[src/rtl/alu_arbiter.sv]
// alu_arbiter: lets two requesters (A = execute stage, B = address/branch unit)
// share one external combinational ALU. One operation is in flight at a time:
// accept (IDLE) -> drive the ALU for one cycle (EXEC) -> hold the registered
// result for the issuing requester (RESP) until that requester takes it.
//
// Build option: define ALU_ARB_ROUNDROBIN_EN to replace fixed A-first priority
// with a 1-bit round-robin pointer that favours the requester not granted last.
module alu_arbiter (
    input  logic        CLK,
    input  logic        RST,
    input  logic        REQ_VALID_A,
    output logic        REQ_READY_A,
    input  logic [31:0] REQ_X_A,
    input  logic [31:0] REQ_Y_A,
    input  logic [3:0]  REQ_CONTROL_A,
    input  logic        REQ_VALID_B,
    output logic        REQ_READY_B,
    input  logic [31:0] REQ_X_B,
    input  logic [31:0] REQ_Y_B,
    input  logic [3:0]  REQ_CONTROL_B,
    output logic        RSP_VALID_A,
    input  logic        RSP_READY_A,
    output logic        RSP_VALID_B,
    input  logic        RSP_READY_B,
    output logic [31:0] RSP_RESULTADO,
    output logic        RSP_ZERO,
    output logic [31:0] ALU_X,
    output logic [31:0] ALU_Y,
    output logic [3:0]  ALU_CONTROL,
    input  logic [31:0] ALU_RESULTADO,
    input  logic        ALU_ZERO,
    output logic        BUSY
);

    typedef enum logic [1:0] {
        IDLE = 2'd0,
        EXEC = 2'd1,
        RESP = 2'd2
    } state_t;

    state_t      state_q, state_d;
    logic        owner_q, owner_d;
    logic [31:0] x_q, x_d;
    logic [31:0] y_q, y_d;
    logic [3:0]  ctrl_q, ctrl_d;
    logic [31:0] result_q, result_d;
    logic        zero_q, zero_d;

    logic        grant_a;
    logic        grant_b;
    logic        handshake;
    logic        owner_rsp_ready;

`ifdef ALU_ARB_ROUNDROBIN_EN
    // 0 favours A, 1 favours B when both requesters are valid
    logic        prio_q, prio_d;

    // Round-robin grant: a lone requester always wins, a tie goes to the pointer
    always_comb begin
        grant_a = REQ_VALID_A & (~REQ_VALID_B | ~prio_q);
        grant_b = REQ_VALID_B & (~REQ_VALID_A | prio_q);
    end

    // After each accepted operation, point at the requester that lost out
    always_comb begin
        prio_d = prio_q;
        if (handshake) begin
            prio_d = REQ_READY_A;
        end
    end

    // Pointer register, back to favouring A on reset
    always_ff @(posedge CLK or posedge RST) begin
        if (RST) begin
            prio_q <= 1'b0;
        end else begin
            prio_q <= prio_d;
        end
    end
`else
    // Fixed priority grant: A always wins, B only when A is idle
    always_comb begin
        grant_a = REQ_VALID_A;
        grant_b = REQ_VALID_B & ~REQ_VALID_A;
    end
`endif

    // Accept only in IDLE and never while reset is held
    always_comb begin
        REQ_READY_A     = (state_q == IDLE) & grant_a & ~RST;
        REQ_READY_B     = (state_q == IDLE) & grant_b & ~RST;
        handshake       = REQ_READY_A | REQ_READY_B;
        owner_rsp_ready = owner_q ? RSP_READY_B : RSP_READY_A;
    end

    // Next-state, operand capture, ALU drive and response outputs
    always_comb begin
        state_d     = state_q;
        owner_d     = owner_q;
        x_d         = x_q;
        y_d         = y_q;
        ctrl_d      = ctrl_q;
        result_d    = result_q;
        zero_d      = zero_q;
        ALU_X       = 32'd0;
        ALU_Y       = 32'd0;
        ALU_CONTROL = 4'd0;
        RSP_VALID_A = 1'b0;
        RSP_VALID_B = 1'b0;
        case (state_q)
            IDLE: begin
                if (handshake) begin
                    state_d = EXEC;
                    owner_d = REQ_READY_B;
                    x_d     = REQ_READY_B ? REQ_X_B       : REQ_X_A;
                    y_d     = REQ_READY_B ? REQ_Y_B       : REQ_Y_A;
                    ctrl_d  = REQ_READY_B ? REQ_CONTROL_B : REQ_CONTROL_A;
                end
            end
            EXEC: begin
                ALU_X       = x_q;
                ALU_Y       = y_q;
                ALU_CONTROL = ctrl_q;
                result_d    = ALU_RESULTADO;
                zero_d      = ALU_ZERO;
                state_d     = RESP;
            end
            RESP: begin
                RSP_VALID_A = ~owner_q;
                RSP_VALID_B = owner_q;
                if (owner_rsp_ready) begin
                    state_d = IDLE;
                end
            end
            default: begin
                state_d = IDLE;
            end
        endcase
    end

    // State, operand and result registers; reset drops any operation in flight
    always_ff @(posedge CLK or posedge RST) begin
        if (RST) begin
            state_q  <= IDLE;
            owner_q  <= 1'b0;
            x_q      <= 32'd0;
            y_q      <= 32'd0;
            ctrl_q   <= 4'd0;
            result_q <= 32'd0;
            zero_q   <= 1'b0;
        end else begin
            state_q  <= state_d;
            owner_q  <= owner_d;
            x_q      <= x_d;
            y_q      <= y_d;
            ctrl_q   <= ctrl_d;
            result_q <= result_d;
            zero_q   <= zero_d;
        end
    end

    assign RSP_RESULTADO = result_q;
    assign RSP_ZERO      = zero_q;
    assign BUSY          = (state_q != IDLE);

endmodule

[config.mk]
export PLATFORM = ihp-sg13g2
export DESIGN_NAME = alu_arbiter
export DESIGN_NICKNAME = d
export VERILOG_FILES = /design/src/rtl/alu_arbiter.sv
export SDC_FILE = /design/constraint.sdc
export NUM_CORES = 1
export LEC_CHECK = 0
export BUFFER_PORTS_ARGS = -buffer_cell sg13g2_buf_2
export CAP_MARGIN = 20
export CORE_UTILIZATION = 30
export DETAILED_ROUTE_END_ITERATION = 10
export PLACE_DENSITY_LB_ADDON = 0.2
export SYNTH_ARGS = -nofsm -noshare
export SYNTH_HDL_FRONTEND = slang
export SYNTH_SLANG_ARGS = --single-unit
[constraint.sdc]
create_clock -name CLK -period 3.3 [get_ports CLK]
set_clock_uncertainty 0.1 [all_clocks]
set_input_delay 0.33 -clock CLK [delete_from_list [all_inputs] [get_ports CLK]]
set_output_delay 0.33 -clock CLK [all_outputs]
set_load 0.1 [all_outputs]
Yosys cells after proc, flatten, opt, wreduce, memory -nomap -nowiden
Index checks and enable logic that the tools add are counted.
{"block": "word_totals", "register_bits": 104, "inputBits": 175, "out_inout_bits": 106, "elab_cells": 36}
{"block": "op_classes", "n_eq_ne": 4, "mux": 12, "bitwise": 9, "reduce_logical": 4}
{"cell": "$mux W32", "n": 4}
{"cell": "$mux W4", "n": 2}
{"cell": "$pmux W2 S3", "n": 1}
{"cell": "$and A1 B1 Y1", "n": 5}
{"cell": "$mux W2", "n": 2}
{"cell": "$ne A2 B2 Y1 const B", "n": 2}
{"cell": "$reduce_and A2 Y1", "n": 2}
{"cell": "$mux W1", "n": 3}
{"cell": "$not A1 Y1", "n": 3}
{"cell": "$eq A2 B1 Y1 const B", "n": 1}
{"cell": "$eq A2 B2 Y1 const B", "n": 1}
{"cell": "$logic_not A2 Y1", "n": 1}
{"cell": "$reduce_bool A2 Y1", "n": 1}
{"cell": "$or A1 B1 Y1", "n": 1}

Depth between registers and ports, before layout
Gate-level depths: netlist of run 1.
{"block": "depth", "depth_word": 7, "mapped_depth": 6, "depth_no_buf": 3}

Worst setup path before layout of run 1
No wires, ideal clock.
{"block": "synth_path", "kind": "input-to-output", "start": "input port REQ_VALID_B", "end": "output port REQ_READY_B", "arrival_time_ns": 1.059, "required_ns": 2.870, "setup_slack_ns": 1.811, "path_stages": 5, "path_buffers": 3, "cell_sequence": "nor2b_1 > buf_2 > buf_8 > buf_8 > and2_1"}
{"block": "synth_between", "elab_chain_cells": 3}
{"element": "from (decl)", "line_no": "16", "source": "input logic REQ_VALID_B,"}
{"element": "$and A1 B1 Y1", "line_no": "84", "source": "grant_b = REQ_VALID_B & ~REQ_VALID_A;"}
{"element": "$and A1 B1 Y1 (2 in series)", "line_no": "91", "source": "REQ_READY_B = (state_q == IDLE) & grant_b & ~RST;"}
{"element": "to (decl)", "line_no": "17", "source": "output logic REQ_READY_B,"}
Every way passes these cells.

Final worst setup path of run 1
{"block": "layout_path", "start": "register state_q[0]", "end": "output port ALU_X[31]"}
{"block": "layout_between", "elab_chain_cells": 2}
{"element": "from (decl)", "line_no": "41", "source": "state_t state_q, state_d;"}
{"element": "from (signal assigned)", "line_no": "152", "source": "state_q <= state_d;"}
{"element": "$eq A2 B1 Y1", "line_no": "110", "source": "case (state_q)"}
{"element": "$mux W32", "line_no": "110"}
{"element": "to (decl)", "line_no": "27", "source": "output logic [31:0] ALU_X,"}
Every way passes these cells.

==> impl_metrics.yaml, run 1 <==
detailed_routing:
  vias_per_cell: 5.35
  drtIter0Drc: 115
  vias: 3860
  drc_errors: 0
  wirelength_um: 23000
  routedWlPerCell_um: 31.9
  drtPass1Iterations: 4
  antenna_left: 0
cts:
  cts_buffers: 17
  cts_sinks: 104
  cts_hold_buf: 0
  clk_pin_slew_ns: 0.03
  clkLatencyLatePin_ns: 0.30
  postCtsSetupRepairBufs: 0
  htree_levels: 4
  root_buffer: "buf_8"
  cts-resized-gates: 0
  cts_tree: "built"
  cts_buffer_depth: 2
timing:
  worst_pin_slew_ns: 0.745
  setup_tns_ns: 0
  fmax_mhz: 440
  relSlewSlack: 0.703
  hold_violations: 0
  slew_violations: 0
  period_share: 0.689
  drv_fanout: 1
  period_minus_slack_ns: 2.28
  rsz0062_at_grt: "no"
  setup_viol: 0
global_routing:
  gr-max-usage-layer: "Metal2"
  grtUsagemetal4: 0
  grt.metal2_usage: 0.152
  metal3_usage: 0.123
  grt_overflow: 0
  grt_pass1_wl_um: 33700
  grt.total_usage: 0.0682
  antenna_found_initial: 0
  grt_max_degree: 17
  grt_pass1_vias: 4487
cells_and_area:
  n_fill_cell: 1860
  syn2layout_area_growth_pct: 36.2
  final_util: 0.415
  final_cell_mix: "buf_2 (287), mux2_1 (170), dfrbpq_1 (104)"
  layout.cells.most_common: "buf_2"
  fin_nets: 890
  drive_gt1_frac: 0.426
  multi_input_area_um2: 3830
  antenna_cells: 0
  regArea_um2: 5090
hold_path:
  min_to: "RSP_RESULTADO[17]$_DFFE_PP0P_"
  min_from: "ALU_RESULTADO[17]"
  hold_depth: 2
  hold_path.class: "in2reg"
yosys:
  synth_top_area_frac: 0.545
  syn_area_per_cell_um2: 24.1
  syn_nets: 562
  ys_warn_count: 1
  synth.yosys.seq_area_share: 0.545
  synth-seq-cells: 104
  synth_area_um2: 9340
  synth_cell_types: 16
  yosys-top-cells-area: "dfrbpq_1 (55%), mux2_1 (33%), and2_1 (6.8%)"
  synth_largest_area_cell: "dfrbpq_1"
  synthCells: 387
setup_path:
  crit_fanout: 8
  worstSetupEndpointType: "output port"
  start_kind: "flop"
  ff2ff_path_depth: 5
  critPathArrivalTime_ns: 1.85
  r2r-end: "RSP_RESULTADO[7]$_DFFE_PP0P_"
  crit_start: "state_q[0]$_DFFE_PP0P_"
  reg2reg_from: "state_q[0]$_DFFE_PP0P_"
  r2r_slack_ns: 1.69
  crit_type: "reg2out"
  critical_path_required_ns: 2.87
floorplanning:
  io_pins: 281
  initial_core_util: 0.305
  die_height_um: 211
  rows: 46
  num_tap_cells: 0
  dieArea_um2: 44700
  core_um2: 30600
  die_w_um: 211
status:
  violations: "max-fanout violations"
  status: "finished, violations left"
place:
  port_buffers: 280
  place_congestion: 0.590
  hpwl_um: 19200
power:
  peakVddDrop_uv: 4470
  power_leakage_nw: 1220
  p_per_area_nw_per_um2: 505
flow_run:
  max_cap_violations: 0
## routing by layer
layer   vias up  wire length [um]
Metal2     1769             11200
Metal4        0                45
Metal3       10             11800
Metal5        -                 0
Metal1     2081                 -
## where the power goes
part / internal [mW] / switching (mW) / total [mW]
clock: 0.733 / 0.367 / 1.10
sequential: 2.56 / 0.202 / 2.76
combinational: 0.781 / 1.79 / 2.57
total: 4.07 / 2.36 / 6.43
## synth_stat cells
cell type    n
nand2b_1     1
buf_8        3
nor2_1       4
buf_16       1
nor2b_1      2
nor3_2       1
or2_1        2
dfrbpq_1   104
buf_2       10
a21oi_1      1
buf_1        1
inv_1        3
buf_4       13
o21ai_1      1
mux2_1     170
and2_1      70
## area by class of cell
cell class,instances,area share
sequential,104,0.400
clock buffer,17,0.0589
inverter,3,0.00128
multi-input combinational,252,0.301
clock inverter,8,0.00342
timing repair buffer,337,0.235
## stage by stage
step | std cells | area (um^2) | hold WS (ns) | worst slack (ns) | power [mW]
finish | 721 | 12700 | 0.121 | 1.02 | 6.43
global route | 721 | 12700 | 0.0919 | 0.869 | 6.67
CTS | 721 | 12700 | 0.0951 | 1.01 | 6.49
detailed placement | 696 | 11900 | 0.209 | 1.22 | 5.36
global placement | 696 | 11900 | 0.205 | 1.28 | 5.35
floorplan | 387 | 9340 | 0.190 | 0.874 | 4.81
## flip-flops by register name, indices dropped and copies added, names as in the netlist
register	count
RSP_RESULTADO	32
RSP_ZERO	1
ctrl_q	4
owner_q	1
state_q	2
x_q	32
y_q	32
## logic make-up (layout without fill, tap and decap cells)
family / Yosys count / count (layout) / share of synthesized area
flops: 104 / 104 / 0.545
compound gates: 2 / 2 / 0.00194
mux: 170 / 170 / 0.330
buf+inv: 31 / 365 / 0.0449
simple gates: 80 / 80 / 0.0777
## worst max path at each step
stage	slack, ns	end	depth (start not counted)
3_5_place_dp	1.22	y_q[15]$_DFFE_PP0P_	7
2_1_floorplan	0.87	RSP_RESULTADO[0]$_DFFE_PP0P_	1
3_3_place_gp	1.28	y_q[14]$_DFFE_PP0P_	7
6_report	1.02	ALU_X[31]	6
5_1_grt	0.87	ALU_X[27]	6
4_1_cts	1.01	ALU_X[27]	6
## worst max-delay path, stage by stage (launching register included)
cell and delay (ns):
dfrbpq_1 0.21, nor2b_1 0.30, buf_2 0.23, buf_1 0.20, buf_1 0.24, and2_1 0.15
buf_2 0.22
Note: power is estimated with default switching activity, not from simulation.
==> inputs of run 2 (changes only) <==
==> constraint.sdc (replaced) <==
create_clock -name CLK -period 1.9 [get_ports CLK]
set_clock_uncertainty 0.1 [all_clocks]
set_input_delay 0.19 -clock CLK [delete_from_list [all_inputs] [get_ports CLK]]
set_output_delay 0.19 -clock CLK [all_outputs]
set_load 0.1 [all_outputs]
==> run 2 against run 1 <==
  * The run still ends with max-fanout violations unresolved
  * Critical path depth is the same
  * Combinational power grew 76%
  * Critical path type unchanged
  * Hold slack lost 0.089 ns
  * Final cell count grew 5.5%
  * Largest cell class unchanged
  * Non-clock buffer count grew 40
==> impl_metrics.yaml, run 2 (synthesis results as in run 1) <==
status:
  status: "finished, violations left"
  violations: "max-fanout violations"
cts:
  htree_levels: 4
  clk_pin_slew_ns: 0.03
  cts_buffers: 17
  cts_tree: "built"
  cts_buffer_depth: 2
  cts_sinks: 104
  postCtsSetupRepairBufs: 0
  clkLatencyLatePin_ns: 0.30
  root_buffer: "buf_8"
setup_path:
  ff2ff_path_depth: 5
  reg2reg_from: "state_q[0]$_DFFE_PP0P_"
  start_kind: "flop"
  crit_type: "reg2out"
  crit_fanout: 7
  critPathMaxStageDelay_ns: 0.21
  critical_path_required_ns: 1.61
  crit_slowest_cell: "dfrbpq_1"
  path_cells: "nor2b_1, buf_2, buf_2, buf_2, and2_1, buf_2"
  crit_top_cell: "buf_2"
  r2r_slack_ns: 0.46
  worstSetupEndpointType: "output port"
  crit_family: "buffers and inverters"
  critPathArrivalTime_ns: 1.47
  r2r-end: "RSP_RESULTADO[29]$_DFFE_PP0P_"
  critPathBufInv: 4
floorplanning:
  die_height_um: 211
  core_um2: 30600
  die_w_um: 211
  initial_core_util: 0.305
  num_tap_cells: 0
  rows: 46
  dieArea_um2: 44700
  io_pins: 281
global_routing:
  grt_pass1_vias: 4694
  grt_pass1_wl_um: 35100
  grt_overflow: 0
  grt_max_degree: 17
  antenna_found_initial: 0
  grt.total_usage: 0.0714
cells_and_area:
  n_fill_cell: 1796
  layout.cells.most_common: "buf_2"
  antenna_cells: 0
  syn2layout_area_growth_pct: 43.1
  regArea_um2: 5090
  drive_gt1_frac: 0.410
  multi_input_area_um2: 3830
  stdcell_area_um2: 13400
  fin_nets: 930
  final_cell_mix: "buf_2 (288), mux2_1 (170), dfrbpq_1 (104)"
timing:
  slew_violations: 0
  rsz0062_at_grt: "no"
  period_minus_slack_ns: 1.76
  period_share: 0.928
  worst_pin_slew_ns: 0.247
  relSlewSlack: 0.902
  fmax_mhz: 567
  drv_fanout: 1
  hold_violations: 0
  fin_ws_ns: 0.137
  setup_viol: 0
  whs_ns: 0.0326
  setup_tns_ns: 0
power:
  peakVddDrop_uv: 7640
  power_mw: 11.3
  power_leakage_nw: 1190
  p_per_area_nw_per_um2: 842
detailed_routing:
  vias: 4041
  routedWlPerCell_um: 31.9
  drtIter0Drc: 138
  wirelength_um: 24300
  drc_errors: 0
  vias_per_cell: 5.31
  antenna_left: 0
  drtPass1Iterations: 4
  wl_metal2_um: 12300
  wl_metal3_um: 11900
  metal4WireLength_um: 144
flow_run:
  max_cap_violations: 0
hold_path:
  hold_depth: 3
  min_to: "owner_q$_DFFE_PP0P_"
  hold_path.class: "in2reg"
  min_from: "REQ_VALID_A"
place:
  hpwl_um: 19800
  dp_slack_ns: 0.444
  port_buffers: 280
  dpl-instance-area_um2: 12000
  place_congestion: 0.598
## run 2: cell types whose count changed in the layout (fill, tap and decap cells not counted)
cell,before,now
dlygate4sd3_1,0,34
buf_1,48,50
buf_8,2,4
buf_2,287,288
buf_4,1,2
inv_1,11,10
inv_2,0,1
## run 2: layer usage
layer / global-route usage / vias to the layer above / part of all wire
Metal3: 0.125 / 19 / 0.49
Metal2: 0.165 / 1860 / 0.50
Metal5: 0 / - / 0
Metal1: - / 2162 / -
Metal4: 0 / 0 / 0.0059
## run 2: worst max path at each step
stage / start / endpoint / slack (ns) / cells after the start
floorplan: RST / RSP_RESULTADO[0]$_DFFE_PP0P_ / 0.49 / 1
global placement: state_q[0]$_DFFE_PP0P_ / ALU_X[15] / 0.44 / 5
detailed placement: state_q[0]$_DFFE_PP0P_ / ALU_Y[9] / 0.44 / 6
CTS: state_q[0]$_DFFE_PP0P_ / ALU_X[10] / 0.10 / 5
global route: state_q[0]$_DFFE_PP0P_ / ALU_Y[8] / 0.01 / 6
finish: state_q[0]$_DFFE_PP0P_ / ALU_Y[8] / 0.14 / 6
## run 2: metrics by stage
step,util,cells
finish,0.436,761
detailed placement,0.392,702
global route,0.436,761
CTS,0.436,761
floorplan,-,387
global placement,0.392,702
## run 2: final cells by class
| class | count | share of cell area |
|---|---|---|
| clock inverter | 8 | 0.00326 |
| inverter | 3 | 0.00136 |
| multi-input combinational | 252 | 0.286 |
| sequential | 104 | 0.381 |
| timing repair buffer | 377 | 0.272 |
| clock buffer | 17 | 0.0561 |
## run 2: report_power, final
group	switching, mW	total, mW	internal (mW)
clock	0.654	1.93	1.27
combinational	3.13	4.53	1.41
sequential	0.344	4.79	4.44
total	4.12	11.3	7.13
## run 2: what timing repair did
item,in CTS,in global routing
endpoints found under the hold margin,34,0
endpoints found under the setup margin,0,6
gates resized for setup,0,1
hold buffers,34,0
## run 2: worst reg2reg max path: stages (launching register included)
cell and delay, ns:
dfrbpq_1 0.21, nor2b_1 0.18, buf_2 0.19, buf_1 0.21, buf_1 0.22, mux2_1 0.21
